### src/rtl/vc_fifo_pkg.sv
// vc_fifo_pkg: default parameters and width derivation shared by the virtual-channel FIFO.
package vc_fifo_pkg;
    localparam int DEF_DATA_W       = 8;
    localparam int DEF_FIFO_DEPTH_W = 2;
    localparam int DEF_VC_NUM       = 2;
    function automatic int vc_w(input int n);
        return (n > 1) ? $clog2(n) : 1;
    endfunction
    function automatic int cnt_w(input int depth_w);
        return depth_w + 1;
    endfunction
endpackage

### src/rtl/vc_fifo_ch.sv
// vc_fifo_ch: one virtual channel -- storage, wrap-bit pointers, occupancy, status and sticky error flags.
module vc_fifo_ch
    import vc_fifo_pkg::*;
#(
    parameter int DATA_W       = DEF_DATA_W,
    parameter int FIFO_DEPTH_W = DEF_FIFO_DEPTH_W,
    parameter int AFULL_TH     = (2 ** FIFO_DEPTH_W) - 1
) (
    input  logic                    clk_i,
    input  logic                    rst_ni,
    input  logic                    wr_i,
    input  logic                    rd_i,
    input  logic                    err_clr_i,
    input  logic [DATA_W-1:0]       data_i,
    output logic [DATA_W-1:0]       data_o,
    output logic                    rd_acc_o,
    output logic                    full_o,
    output logic                    empty_o,
    output logic                    afull_o,
    output logic [FIFO_DEPTH_W:0]   count_o,
    output logic                    overflow_o,
    output logic                    underflow_o
);
    localparam int DEPTH = 2 ** FIFO_DEPTH_W;
    logic [FIFO_DEPTH_W:0] wr_ptr_q, wr_ptr_d, rd_ptr_q, rd_ptr_d;
    logic [DATA_W-1:0]     mem_q [DEPTH];
    logic                  wr_acc, ovf_q, ovf_d, udf_q, udf_d;
    assign empty_o  = wr_ptr_q == rd_ptr_q;
    assign full_o   = (wr_ptr_q[FIFO_DEPTH_W] != rd_ptr_q[FIFO_DEPTH_W]) &&
                      (wr_ptr_q[FIFO_DEPTH_W-1:0] == rd_ptr_q[FIFO_DEPTH_W-1:0]);
    assign count_o  = wr_ptr_q - rd_ptr_q;
    assign afull_o  = int'(count_o) >= AFULL_TH;
    assign data_o   = mem_q[rd_ptr_q[FIFO_DEPTH_W-1:0]];
    assign overflow_o  = ovf_q;
    assign underflow_o = udf_q;
    // Acceptance: a full channel still takes a write when the same cycle frees a slot; no write-to-read bypass.
    always_comb begin
        rd_acc_o = rd_i & ~empty_o;
        wr_acc   = wr_i & (~full_o | rd_acc_o);
        wr_ptr_d = wr_ptr_q + {{FIFO_DEPTH_W{1'b0}}, wr_acc};
        rd_ptr_d = rd_ptr_q + {{FIFO_DEPTH_W{1'b0}}, rd_acc_o};
        ovf_d    = (wr_i & ~wr_acc) | (ovf_q & ~err_clr_i);
        udf_d    = (rd_i & ~rd_acc_o) | (udf_q & ~err_clr_i);
    end
    // Pointer and sticky flag state; reset empties the channel without touching storage.
    always_ff @(posedge clk_i or negedge rst_ni) begin
        if (!rst_ni) begin
            wr_ptr_q <= '0;
            rd_ptr_q <= '0;
            ovf_q    <= 1'b0;
            udf_q    <= 1'b0;
        end else begin
            wr_ptr_q <= wr_ptr_d;
            rd_ptr_q <= rd_ptr_d;
            ovf_q    <= ovf_d;
            udf_q    <= udf_d;
        end
    end
    // Flit storage, written at the slot addressed by the low write-pointer bits.
    always_ff @(posedge clk_i) begin
        if (wr_acc) mem_q[wr_ptr_q[FIFO_DEPTH_W-1:0]] <= data_i;
    end
endmodule

### src/rtl/vc_fifo.sv
// vc_fifo: multi-VC flit FIFO with index decode, registered read port, credit return and error reporting.
module vc_fifo
    import vc_fifo_pkg::*;
#(
    parameter int DATA_W       = DEF_DATA_W,
    parameter int FIFO_DEPTH_W = DEF_FIFO_DEPTH_W,
    parameter int VC_NUM       = DEF_VC_NUM,
    parameter int AFULL_TH     = (2 ** FIFO_DEPTH_W) - 1,
    parameter int ID           = 0,
    localparam int VC_W        = vc_w(VC_NUM),
    localparam int CNT_W       = cnt_w(FIFO_DEPTH_W)
) (
    input  logic                    clk_i,
    input  logic                    rst_ni,
    input  logic                    wr_en_i,
    input  logic [VC_W-1:0]         wr_vc_i,
    input  logic [DATA_W-1:0]       data_i,
    input  logic                    rd_en_i,
    input  logic [VC_W-1:0]         rd_vc_i,
    input  logic                    err_clr_i,
    output logic [DATA_W-1:0]       data_o,
    output logic                    valid_o,
    output logic [VC_NUM-1:0]       full_o,
    output logic [VC_NUM-1:0]       empty_o,
    output logic [VC_NUM-1:0]       afull_o,
    output logic [VC_NUM*CNT_W-1:0] count_o,
    output logic [VC_NUM-1:0]       credit_o,
    output logic [VC_NUM-1:0]       overflow_o,
    output logic [VC_NUM-1:0]       underflow_o,
    output logic                    bad_vc_o
);
    if (VC_NUM < 2 || VC_NUM > 16) begin : g_bad_cfg
        $error("vc_fifo %0d: VC_NUM=%0d outside 2..16", ID, VC_NUM);
    end
    logic [VC_NUM-1:0] wr_oh, rd_oh, rd_acc, credit_q;
    logic [DATA_W-1:0] head [VC_NUM];
    logic [DATA_W-1:0] rd_data, data_q, data_d;
    logic              valid_q, bad_q, bad_d;
    // Shifting past the vector width yields zero, so an out-of-range index selects no channel.
    assign wr_oh = VC_NUM'(1) << wr_vc_i;
    assign rd_oh = VC_NUM'(1) << rd_vc_i;
    for (genvar v = 0; v < VC_NUM; v++) begin : g_ch
        vc_fifo_ch #(
            .DATA_W       (DATA_W),
            .FIFO_DEPTH_W (FIFO_DEPTH_W),
            .AFULL_TH     (AFULL_TH)
        ) u_ch (
            .clk_i       (clk_i),
            .rst_ni      (rst_ni),
            .wr_i        (wr_en_i & wr_oh[v]),
            .rd_i        (rd_en_i & rd_oh[v]),
            .err_clr_i   (err_clr_i),
            .data_i      (data_i),
            .data_o      (head[v]),
            .rd_acc_o    (rd_acc[v]),
            .full_o      (full_o[v]),
            .empty_o     (empty_o[v]),
            .afull_o     (afull_o[v]),
            .count_o     (count_o[v*CNT_W +: CNT_W]),
            .overflow_o  (overflow_o[v]),
            .underflow_o (underflow_o[v])
        );
    end
    // Read mux over the one-hot accepted-read vector, plus next-state of the output and bad-index flag.
    always_comb begin
        rd_data = '0;
        for (int v = 0; v < VC_NUM; v++) rd_data = rd_data | (rd_acc[v] ? head[v] : '0);
        data_d = |rd_acc ? rd_data : data_q;
        bad_d  = (wr_en_i & ~|wr_oh) | (rd_en_i & ~|rd_oh) | (bad_q & ~err_clr_i);
    end
    // Registered read port, credit pulses and sticky bad-index flag.
    always_ff @(posedge clk_i or negedge rst_ni) begin
        if (!rst_ni) begin
            data_q   <= '0;
            valid_q  <= 1'b0;
            credit_q <= '0;
            bad_q    <= 1'b0;
        end else begin
            data_q   <= data_d;
            valid_q  <= |rd_acc;
            credit_q <= rd_acc;
            bad_q    <= bad_d;
        end
    end
    assign data_o   = data_q;
    assign valid_o  = valid_q;
    assign credit_o = credit_q;
    assign bad_vc_o = bad_q;
endmodule

### config.mk
export PLATFORM = asap7
export DESIGN_NAME = vc_fifo
export DESIGN_NICKNAME = d
export VERILOG_FILES = /design/src/rtl/vc_fifo_pkg.sv /design/src/rtl/vc_fifo_ch.sv /design/src/rtl/vc_fifo.sv
export SDC_FILE = /design/constraint.sdc
export NUM_CORES = 1
export LEC_CHECK = 0
export BUFFER_PORTS_ARGS = -buffer_cell BUFx2_ASAP7_75t_R
export CORE_MARGIN = 0.5
export CORE_UTILIZATION = 65
export CORNER = TC
export DETAILED_ROUTE_END_ITERATION = 10
export GPL_ROUTABILITY_DRIVEN = 0
export PLACE_DENSITY = 0.89
export SYNTH_ARGS = -nofsm -noshare
export SYNTH_HDL_FRONTEND = slang
export SYNTH_SLANG_ARGS = --single-unit
### constraint.sdc
# times in ps, capacitances in fF
create_clock -name clk_i -period 500 [get_ports clk_i]
set_input_delay 150 -clock clk_i [delete_from_list [all_inputs] [get_ports clk_i]]
set_output_delay 150 -clock clk_i [all_outputs]
set_load 5 [all_outputs]
==> summary.md, run 1 <==
| Metric | Value |
|---|---|
| Outcome | complete, no violations |
| Antenna cell count | 0 |
| IO Count | 43 |
| Crit. End Element | output port |
| Cell Count, Final, Fillers Out | about 630 |
| Post-route DRC | 0 |
| R2R Setup Slk | roughly 110 ps |
| Max Clock Freq | approximately 2100 MHz |
| Via count | about 4600 |
| Min Clock Period, post-route | 469 ps |
| Die H | 11.4 microns |
| Initial core utilization | around two thirds |
| Startpoint Class | flip-flop |
| Yosys reg bits | just over 90 |
| CTS root buffer | BUFx2 |
| Final Cell Area | roughly 75 sq um |
| Share of cells above drive strength 1 | about 27% |
| R2r worst-path depth | 6 |
| Placed Cells | slightly above 600 |
| Postcts setup bufs | 0 |
| Clock-pin transition on the worst setup and hold timing paths | approximately 46 ps |
| Gr usage total | around an eighth |
| Clock Path Buffers | 2 |
| Predominant post-synthesis flop cell | DFFHQNx1 |
| CORE AREA | 106 sq um |
| Crit. Startpoint | g_ch[1].u_ch.rd_ptr_q[0]$_DFF_PN0_ |
| Grt ovf | 0 |
| Slew HR | between 50 and 60% |
| Syn Std Cell Area | roughly 70 sq um |
| Max_cap viols | 0 |
| Hold crit path type | reg -> reg |
| Post-layout worst setup margin | 30.6 ps |
| Die ar. | roughly 130 sq um |
| Post-Syn Instances | between 500 and 600 |
| Static Leak | around 53 nW |
| Commonest cells after routing, fill and taps aside | INVx1, DFFHQNx1, BUFx2 |
| Number of hold-slack violations in the final timing report | 0 |
| Num CTS Buffers | 9 |
| Hold_buf cts | 0 |
| R2R Path End | g_ch[0].u_ch.wr_ptr_q[2]$_DFF_PN0_ |
| Synth warn | 1 |
| Worst EP arrival | around 320 ps |
| Distinct cell type count after synthesis | 33 |
| Detailed Route WL | 1.26 mm |
| PwrDens | around 17000 nW/um^2 |
| Nets@finish | 567 |
| Worst vdd ir | approximately 11 mV |
| Async set-or-reset flop fraction in the synthesized netlist | 30.4% |
| Reg-to-Reg Start | g_ch[0].u_ch.rd_ptr_q[0]$_DFF_PN0_ |
| Most common cell after layout, fill and taps aside | INVx1 |
| Area delta synth->final | 5.66% |
| Hold path cells | 1 |
| Starting DRT DRC Count | approximately 140 |
| Initial DRT Pass Iterations | 4 |
| M3 WL | between 600 and 700 microns |
| Worst EP required | 350 ps |
| Slew Limit Fails | 0 |
| Crit path kind | reg -> out |
| Hold path startpoint | g_ch[0].u_ch.mem_q[0][5]$_DFFE_PP_ |
| WL M2 | between 400 and 500 microns |
| IO buf count | between 40 and 50 |
| Worst Path Max Fanout | 10 |
| Vias in the first global route | between 4000 and 5000 |
| Crit share post-route | between 90% and 100% |
| Utilization after layout | between 70% and 80% |
| Hold Path Sink | g_ch[0].u_ch.mem_q[0][5]$_DFFE_PP_ |
| WL M4 | about 170 microns |
| Tightest Pin Transition | between 100 and 150 ps |
| Horiz. Die Dim | roughly 11 microns |
| Antenna-violating nets left | 0 |
| Setup Skew | ~8.4 ps |
| RSZ-0062 raised after global routing | false |
| Sequential element share of the synthesized area | 41.4% |
| Fill cells | between 500 and 600 |
| DR WL/cell | ~2.0 microns |
| First-pass GRT wire length | ~2.1 mm |
| CTS H-tree lvls | 3 |
| CTS resizes | 0 |
| Vias per cell | about 7.2 |
| Final setup vio count | 0 |
| CTS sink count | slightly above 90 |
| Cell Rows | 38 |
| Area of placed instances | ~73 sq um |
| Syn Area/Cell | ~0.14 sq um |
| DPL Wire Length | about 910 microns |
| Worst-Skew Late Latency | approximately 70 ps |
| CTS tree | built |
| Setup WS pre-CTS | roughly 100 ps |
| Largest net degree at the start of global routing | 37 |
| TNS Setup | 0 ps |
==> power breakdown <==
| group | internal [mW] | total [mW] | switching (mW) |
|---|---|---|---|
| clock network | 0.0380 | 0.114 | 0.0759 |
| registers | 0.387 | 0.463 | 0.0758 |
| logic | 0.291 | 0.669 | 0.377 |
==> stage by stage <==
step,power [mW],hold WS [ps]
global route,1.29,53.9
finish,1.25,52.2
global placement,1.13,53.0
detailed placement,1.14,53.7
floorplan,1.08,51.7
CTS,1.25,52.5
==> cells in the mapped netlist, types with 2 or more instances <==
cell type     n  share of area (%)
AND3x1       41                5.1
BUFx6f        2               0.41
OR4x1         6               0.87
DFFASRHQNx1  28                 15
NAND2x2       4               0.83
XNOR2x1       2               0.50
AND2x2        3               0.37
BUFx3         4               0.50
NOR2x1       10                1.2
BUFx12f       2               0.74
AOI21x1      32                5.3
AO21x2       20                2.9
BUFx2        44                4.5
NAND2x1      29                3.6
DFFHQNx1     64                 26
OA21x2       11                1.6
AO32x1        3               0.50
INVx1        80                5.0
XOR2x2        6                1.4
BUFx4f        2               0.33
AO221x1       8                1.7
FAx1          2               0.58
XNOR2x2      13                3.0
OA211x2      24                4.0
AO21x1       36                4.5
AOI211x1     33                8.2
==> layer usage <==
| metal | up-vias | track usage (%) | share of wire (%) |
|---|---|---|---|
| M7 | - | 0 | 0 |
| M6 | 0 | 0 | 0 |
| M5 | 0 | 2.89 | 1.3 |
| M4 | 20 | 3.16 | 13 |
| M3 | 325 | 23.4 | 49 |
| M2 | 2473 | 30.5 | 36 |
| M1 | 1750 | - | - |
==> state kept, by name, indices dropped and copies added, names as in the netlist <==
signal                 flops
bad_vc_o                   1
credit_o                   2
data_o                     8
g_ch.u_ch.mem_q           64
g_ch.u_ch.overflow_o       2
g_ch.u_ch.rd_ptr_q         6
g_ch.u_ch.underflow_o      2
g_ch.u_ch.wr_ptr_q         6
valid_o                    1
==> worst max-delay path, cell delays in order (launching register included) <==
cell and delay [ps]:
DFFASRHQNx1 69, INVx1 38, NAND2x1 21, FAx1 28, XNOR2x2 45, AO21x1 22
BUFx2 27
==> worst max path at each step <==
| stage | to | slack, ps | depth (start not counted) |
|---|---|---|---|
| after floorplan | afull_o[1] | 100 | 6 |
| after global placement | g_ch[1].u_ch.mem_q[2][2]$_DFFE_PP_ | 107 | 6 |
| after detailed placement | g_ch[1].u_ch.mem_q[2][2]$_DFFE_PP_ | 103 | 6 |
| after CTS | afull_o[1] | 29 | 6 |
| after global routing | afull_o[1] | 12 | 6 |
| final | afull_o[1] | 31 | 6 |
==> cell families (layout without fill, tap and decap cells) <==
family                   count (synthesis)  in the layout  synth area share (%)
adder cells (fa/ha/maj)                  2              2                 0.578
other                                    1             28                0.0619
buffers and inverters                  135            147                  11.6
AO/OA/AOI/OAI                          168            168                  28.8
flip-flops                              92             92                  41.4
XOR/XNOR                                22             22                  5.06
AND/OR/NAND/NOR                         96             96                  12.4
==> area by class of cell <==
| class | instances | area [sq um] | area share (%) |
|---|---|---|---|
| Tap cell | 76 | 2.22 | 2.97 |
| Clock buffer | 11 | 1.04 | 1.39 |
| Multi-Input combinational cell | 288 | 33.1 | 44.4 |
| Sequential cell | 92 | 29.3 | 39.2 |
| Timing Repair Buffer | 50 | 3.76 | 5.04 |
| Tie cell | 28 | 1.22 | 1.64 |
| Clock inverter | 5 | 0.408 | 0.547 |
| Inverter | 81 | 3.57 | 4.79 |
(Power assumes the default switching activity.)
==> run 2: changes to the inputs <==
--- a/config.mk
+++ b/config.mk
@@ -9,8 +9,11 @@
 export CORE_MARGIN = 0.5
 export CORE_UTILIZATION = 65
 export CORNER = TC
+export CTS_BUF_LIST = BUFx16f_ASAP7_75t_R
+export CTS_CLUSTER_DIAMETER = 10
 export DETAILED_ROUTE_END_ITERATION = 10
 export GPL_ROUTABILITY_DRIVEN = 0
+export MAX_ROUTING_LAYER = M5
 export PLACE_DENSITY = 0.89
 export SYNTH_ARGS = -nofsm -noshare
 export SYNTH_HDL_FRONTEND = slang
==> summary.md, run 2 (synthesis gave the netlist of run 1 again) <==
| Metric | Value |
|---|---|
| Nets@finish | roughly 570 |
| Final Cell Area | about 77 sq um |
| R2R Setup Slk | between 100 and 150 ps |
| Post-route DRC | 0 |
| Antenna cell count | 0 |
| Clock Path Buffers | 2 |
| Die H | 11.4 microns |
| DPL Wire Length | approximately 920 microns |
| CORE AREA | 106 sq um |
| TNS Setup | 0 ps |
| Share of cells above drive strength 1 | between 20% and 30% |
| Worst EP arrival | slightly below 300 ps |
| WHS | ~53 ps |
| CTS H-tree lvls | 3 |
| Largest net degree at the start of global routing | 37 |
| Crit. Startpoint | g_ch[0].u_ch.rd_ptr_q[0]$_DFF_PN0_ |
| Grt ovf | 0 |
| Setup WS pre-CTS | roughly 110 ps |
| CTS root buffer | BUFx16f |
| Num CTS Buffers | 9 |
| CTS sink count | 92 |
| Vias in the first global route | approximately 4300 |
| IO buf count | 42 |
| Gr usage total | roughly 16% |
| Min Clock Period, post-route | 439 ps |
| Startpoint Class | flip-flop |
| Slew Limit Fails | 0 |
| Worst-Skew Late Latency | around 50 ps |
| Crit share post-route | 87.8% |
| Die ar. | approximately 130 sq um |
| CP peak stage delay | roughly 61 ps |
| Crit path kind | reg -> out |
| Postcts setup bufs | 0 |
| Outcome | complete, no violations |
| Post-layout worst setup margin | 60.8 ps |
| Number of hold-slack violations in the final timing report | 0 |
| Reg-to-Reg Start | g_ch[0].u_ch.rd_ptr_q[0]$_DFF_PN0_ |
| Max FFs per register | 64 |
| IO Count | 43 |
| Worst Path Max Fanout | 9 |
| Setup Skew | approximately 5.7 ps |
| Via count | 4703 |
| Initial DRT Pass Iterations | 4 |
| RSZ-0062 raised after global routing | false |
| R2R Path End | g_ch[0].u_ch.wr_ptr_q[2]$_DFF_PN0_ |
| R2r worst-path depth | 6 |
| CTS tree | built |
| Most common cell after layout, fill and taps aside | INVx1 |
| Tightest Pin Transition | between 100 and 150 ps |
| First-pass GRT wire length | between 2 and 2.5 mm |
| Hold crit path type | reg -> reg |
| Worst vdd ir | between 10 and 15 mV |
| Max Clock Freq | approximately 2300 MHz |
| DR WL/cell | approximately 2.1 microns |
| Area of placed instances | 73.2 sq um |
| Hold path cells | 1 |
| Cell Rows | 38 |
| Crit. End Element | output port |
| Hold_buf cts | 0 |
| Vias per cell | 7.45 |
| Crit path cell chain | INVx1 -> NAND2x1 -> FAx1 -> XNOR2x2 -> AO21x1 -> BUFx2 |
| Max_cap viols | 0 |
| Horiz. Die Dim | about 11 microns |
| Static Leak | about 56 nW |
| Antenna-violating nets left | 0 |
| CP endpoint | afull_o[0] |
| Initial core utilization | approximately two thirds |
| PwrDens | 17800 nW/um^2 |
| Area delta synth->final | 8.59% |
| Starting DRT DRC Count | about 150 |
| Final setup vio count | 0 |
| CP max-delay cell | DFFASRHQNx1 |
| CTS resizes | 0 |
| Slew HR | roughly three fifths |
| Clock-pin transition on the worst setup and hold timing paths | roughly 13 ps |
| Detailed Route WL | around 1.3 mm |
| Commonest cells after routing, fill and taps aside | INVx1, DFFHQNx1, BUFx2 |
| Worst EP required | 350 ps |
==> run 2: routing by layer <==
metal / vias to the layer above / part of all wire [%] / track usage, % / routed length [microns]
M7: - / 0 / - / 0
M6: 0 / 0 / - / 0
M5: 0 / 1.4 / 2.74 / 18
M4: 27 / 14 / 3.46 / 177
M3: 344 / 49 / 25.0 / 639
M2: 2583 / 36 / 30.8 / 467
M1: 1749 / - / - / -
==> run 2: through the flow <==
stage	instances	power [mW]	utilization, %
floorplan	543	1.08	-
global placement	615	1.13	68.8
detailed placement	615	1.14	68.8
CTS	631	1.36	72.1
global route	631	1.41	72.1
finish	631	1.37	72.1
==> run 2: area by class of cell <==
| class | instances | area (sq um) |
|---|---|---|
| flip-flops and latches | 92 | 29.3 |
| clock buffers | 9 | 2.89 |
| clock inverters | 7 | 0.627 |
| repair buffers | 50 | 3.76 |
| fillers | 537 | 29.7 |
| tie cells | 28 | 1.22 |
| well taps | 76 | 2.22 |
| inverters | 81 | 3.57 |
| multi-input cells | 288 | 33.1 |
==> run 2: critical path: cells and delay by family (launching register included) <==
kind / cells / cell delay [ps]
DFF: 1 / 61
adders and majority gates: 1 / 28
AOI/OAI and AO/OA: 1 / 22
buffers and inverters: 2 / 65
and+or+nand+nor: 1 / 21
xor gates and xnor gates: 1 / 43
==> run 2: power breakdown <==
part	switching, mW	internal, mW
logic	0.380	0.291
registers	0.0764	0.393
clock network	0.0941	0.131
==> run 2: how the worst min path moves through the flow <==
stage | start | to | slack, ps
finish | g_ch[0].u_ch.mem_q[3][7]$_DFFE_PP_ | g_ch[0].u_ch.mem_q[3][7]$_DFFE_PP_ | 53
floorplan | g_ch[0].u_ch.mem_q[0][1]$_DFFE_PP_ | g_ch[0].u_ch.mem_q[0][1]$_DFFE_PP_ | 52
detailed placement | g_ch[0].u_ch.mem_q[3][7]$_DFFE_PP_ | g_ch[0].u_ch.mem_q[3][7]$_DFFE_PP_ | 53
global route | g_ch[0].u_ch.mem_q[0][0]$_DFFE_PP_ | g_ch[0].u_ch.mem_q[0][0]$_DFFE_PP_ | 55
CTS | g_ch[0].u_ch.mem_q[3][7]$_DFFE_PP_ | g_ch[0].u_ch.mem_q[3][7]$_DFFE_PP_ | 54
global placement | g_ch[0].u_ch.mem_q[0][7]$_DFFE_PP_ | g_ch[0].u_ch.mem_q[0][7]$_DFFE_PP_ | 53
==> run 3: changes to the inputs <==
--- a/config.mk
+++ b/config.mk
@@ -14,7 +14,9 @@
 export DETAILED_ROUTE_END_ITERATION = 10
 export GPL_ROUTABILITY_DRIVEN = 0
 export MAX_ROUTING_LAYER = M5
-export PLACE_DENSITY = 0.89
+export PLACE_DENSITY = 0.88
 export SYNTH_ARGS = -nofsm -noshare
 export SYNTH_HDL_FRONTEND = slang
+export SYNTH_HIERARCHICAL = 1
+export SYNTH_MINIMUM_KEEP_SIZE = 0
 export SYNTH_SLANG_ARGS = --single-unit
==> summary.md, run 3 <==
| Metric | Value |
|---|---|
| Clock Path Buffers | 2 |
| Commonest cells after routing, fill and taps aside | INVx1, DFFHQNx1, BUFx2 |
| Total power | 1.41 mW |
| M4 Use GR | 3.50% |
| Setup Skew | ~4.1 ps |
| Max FFs per register | 64 |
| Final setup vio count | 0 |
| Vias in the first global route | between 4000 and 5000 |
| RSZ-0062 raised after global routing | false |
| Slew HR | about three fifths |
| Post-Syn Instances | between 500 and 600 |
| CTS tree | built |
| Tightest Pin Transition | approximately 130 ps |
| WHS | roughly 54 ps |
| Horiz. Die Dim | around 11 microns |
| CTS resizes | 0 |
| Post-route DRC | 0 |
| WL M2 | about 450 microns |
| Antenna-violating nets left | 0 |
| Starting DRT DRC Count | 193 |
| Initial DRT Pass Iterations | 4 |
| Post-synth top cells | INVx1, DFFHQNx1, AO21x1 |
| Detailed Route WL | about 1.3 mm |
| Yosys reg bits | 92 |
| Area of placed instances | 70.9 sq um |
| GR Util M3 | about 27% |
| Area of the multi-input gates | ~31 sq um |
| Worst Path Max Fanout | 13 |
| Synth warn | 34 |
| TNS Setup | 0 ps |
| Predominant post-synthesis flop cell | DFFHQNx1 |
| M3 WL | 660 microns |
| Hold crit path type | reg -> reg |
| Share of cells above drive strength 1 | 28.6% |
| Clock-pin transition on the worst setup and hold timing paths | 12 ps |
| First-pass GRT wire length | about 2.1 mm |
| Grt ovf | 0 |
| Postcts setup bufs | 0 |
| Worst vdd ir | about 12 mV |
| FF+latch area | 29.3 sq um |
| Synth area leaders | DFFHQNx1, DFFASRHQNx1, AO21x1, INVx1, NAND2x1 |
| Largest net degree at the start of global routing | 35 |
| Slew Limit Fails | 0 |
| Die ar. | ~120 sq um |
| Num CTS Buffers | 9 |
| Final Cell Area | 74.1 sq um |
| Number of hold-slack violations in the final timing report | 0 |
| Outcome | complete, no violations |
| Fill cells | ~470 |
| Sequential element share of the synthesized area | 43.7% |
| Hold_buf cts | 0 |
| M2 Resource Use GR | 32.3% |
| Most common cell after layout, fill and taps aside | INVx1 |
| PwrDens | around 19000 nW/um^2 |
| Nets@finish | approximately 570 |
| Syn Std Cell Area | roughly 67 sq um |
| Async set-or-reset flop fraction in the synthesized netlist | just over 30% |
| Most numerous cell in the Yosys netlist | INVx1 |
| Distinct cell type count after synthesis | 37 |
| Max Clock Freq | between 2000 and 2500 MHz |
| Via count | ~4600 |
| Min Clock Period, post-route | 448 ps |
| CTS root buffer | BUFx16f |
| Most Crowded Layer GR | M2 |
| IO buf count | 42 |
| Static Leak | about 55 nW |
| Gr usage total | 17.5% |
| Antenna cell count | 0 |
| IO Count | 43 |
| DPL Wire Length | 932 microns |
| Area delta synth->final | 10.5% |
| CORE AREA | slightly above 100 sq um |
| Yosys top cell area share | approximately 28% |
| CTS H-tree lvls | 3 |
| DR WL/cell | just over 2 microns |
| Crit share post-route | between 80% and 90% |
| Worst EP required | 350 ps |
| Max_cap viols | 0 |
| Worst EP arrival | slightly below 300 ps |
| Vias per cell | between 7 and 8 |
| Startpoint Class | flip-flop |
| Crit. End Element | output port |
| Post-synth top area cell | DFFHQNx1 |
| Worst-Skew Late Latency | between 40 and 50 ps |
| Initial core utilization | between 60% and 70% |
| WL M4 | 181 microns |
| CTS sink count | around 90 |
| Die H | around 11 microns |
| Cell Rows | 37 |
| Crit path kind | reg -> out |
| Syn Area/Cell | roughly 0.13 sq um |
run 3: final timing paths:
path / slack, ps / cells past startpoint / startpoint / endpoint
min in group asynchronous: 123 / 1 / rst_ni / g_ch[1].u_ch/wr_ptr_q[2]$_DFF_PN0_
worst min-delay path: 54 / 1 / g_ch[0].u_ch/mem_q[1][5]$_DFFE_PP_ / g_ch[0].u_ch/mem_q[1][5]$_DFFE_PP_
max in group asynchronous: 348 / 1 / rst_ni / g_ch[0].u_ch/wr_ptr_q[0]$_DFF_PN0_
worst max register to register: 128 / 6 / g_ch[0].u_ch/rd_ptr_q[0]$_DFF_PN0_ / g_ch[0].u_ch/mem_q[3][4]$_DFFE_PP_
worst min register to register: 54 / 1 / g_ch[0].u_ch/mem_q[1][5]$_DFFE_PP_ / g_ch[0].u_ch/mem_q[1][5]$_DFFE_PP_
worst max-delay path: 52 / 4 / g_ch[0].u_ch/rd_ptr_q[1]$_DFF_PN0_ / afull_o[0]
run 3: area by class of cell:
cell class              count  area share [%]
multi-input cells         295            42.2
flip-flops and latches     92            39.5
repair buffers             45            4.48
well taps                  74            2.91
inverters                  81            4.88
clock inverters             6           0.452
clock buffers               9            3.89
tie cells                  28            1.65
run 3: logic make-up (layout without fill, tap and decap cells):
kind of cell	after synthesis	after routing	synth area share, %
AOI/OAI and AO/OA	149	149	24.0
and+or+nand+nor	123	123	17.0
buffers and inverters	112	141	9.46
DFF	92	92	43.7
xor gates and xnor gates	21	21	5.11
other	3	28	0.196
adders and majority gates	2	2	0.609
run 3: through the flow:
stage | worst slack [ps] | instances | util, %
5_1_grt | 42.3 | 630 | 73.5
3_3_place_gp | 105 | 615 | 70.3
4_1_cts | 52.7 | 630 | 73.5
2_1_floorplan | 112 | 527 | -
6_report | 52.1 | 630 | 73.5
3_5_place_dp | 100 | 615 | 70.3
run 3: report_power, final:
group | switching (mW) | leakage [nW] | internal [mW]
sequential | 0.0802 | 19.4 | 0.401
combinational | 0.398 | 31.0 | 0.326
clock | 0.0828 | 4.89 | 0.126
run 3: critical path: stages (launching register included):
cell and delay [ps]:
DFFASRHQNx1 105, FAx1 49, XNOR2x2 46, AO21x1 22, BUFx2 27
run 3: routing by layer:
layer	part of all wire [%]	vias up
M7	0	-
M5	1.2	0
M2	34	2489
M1	-	1753
M6	0	0
M3	50	383
M4	14	24
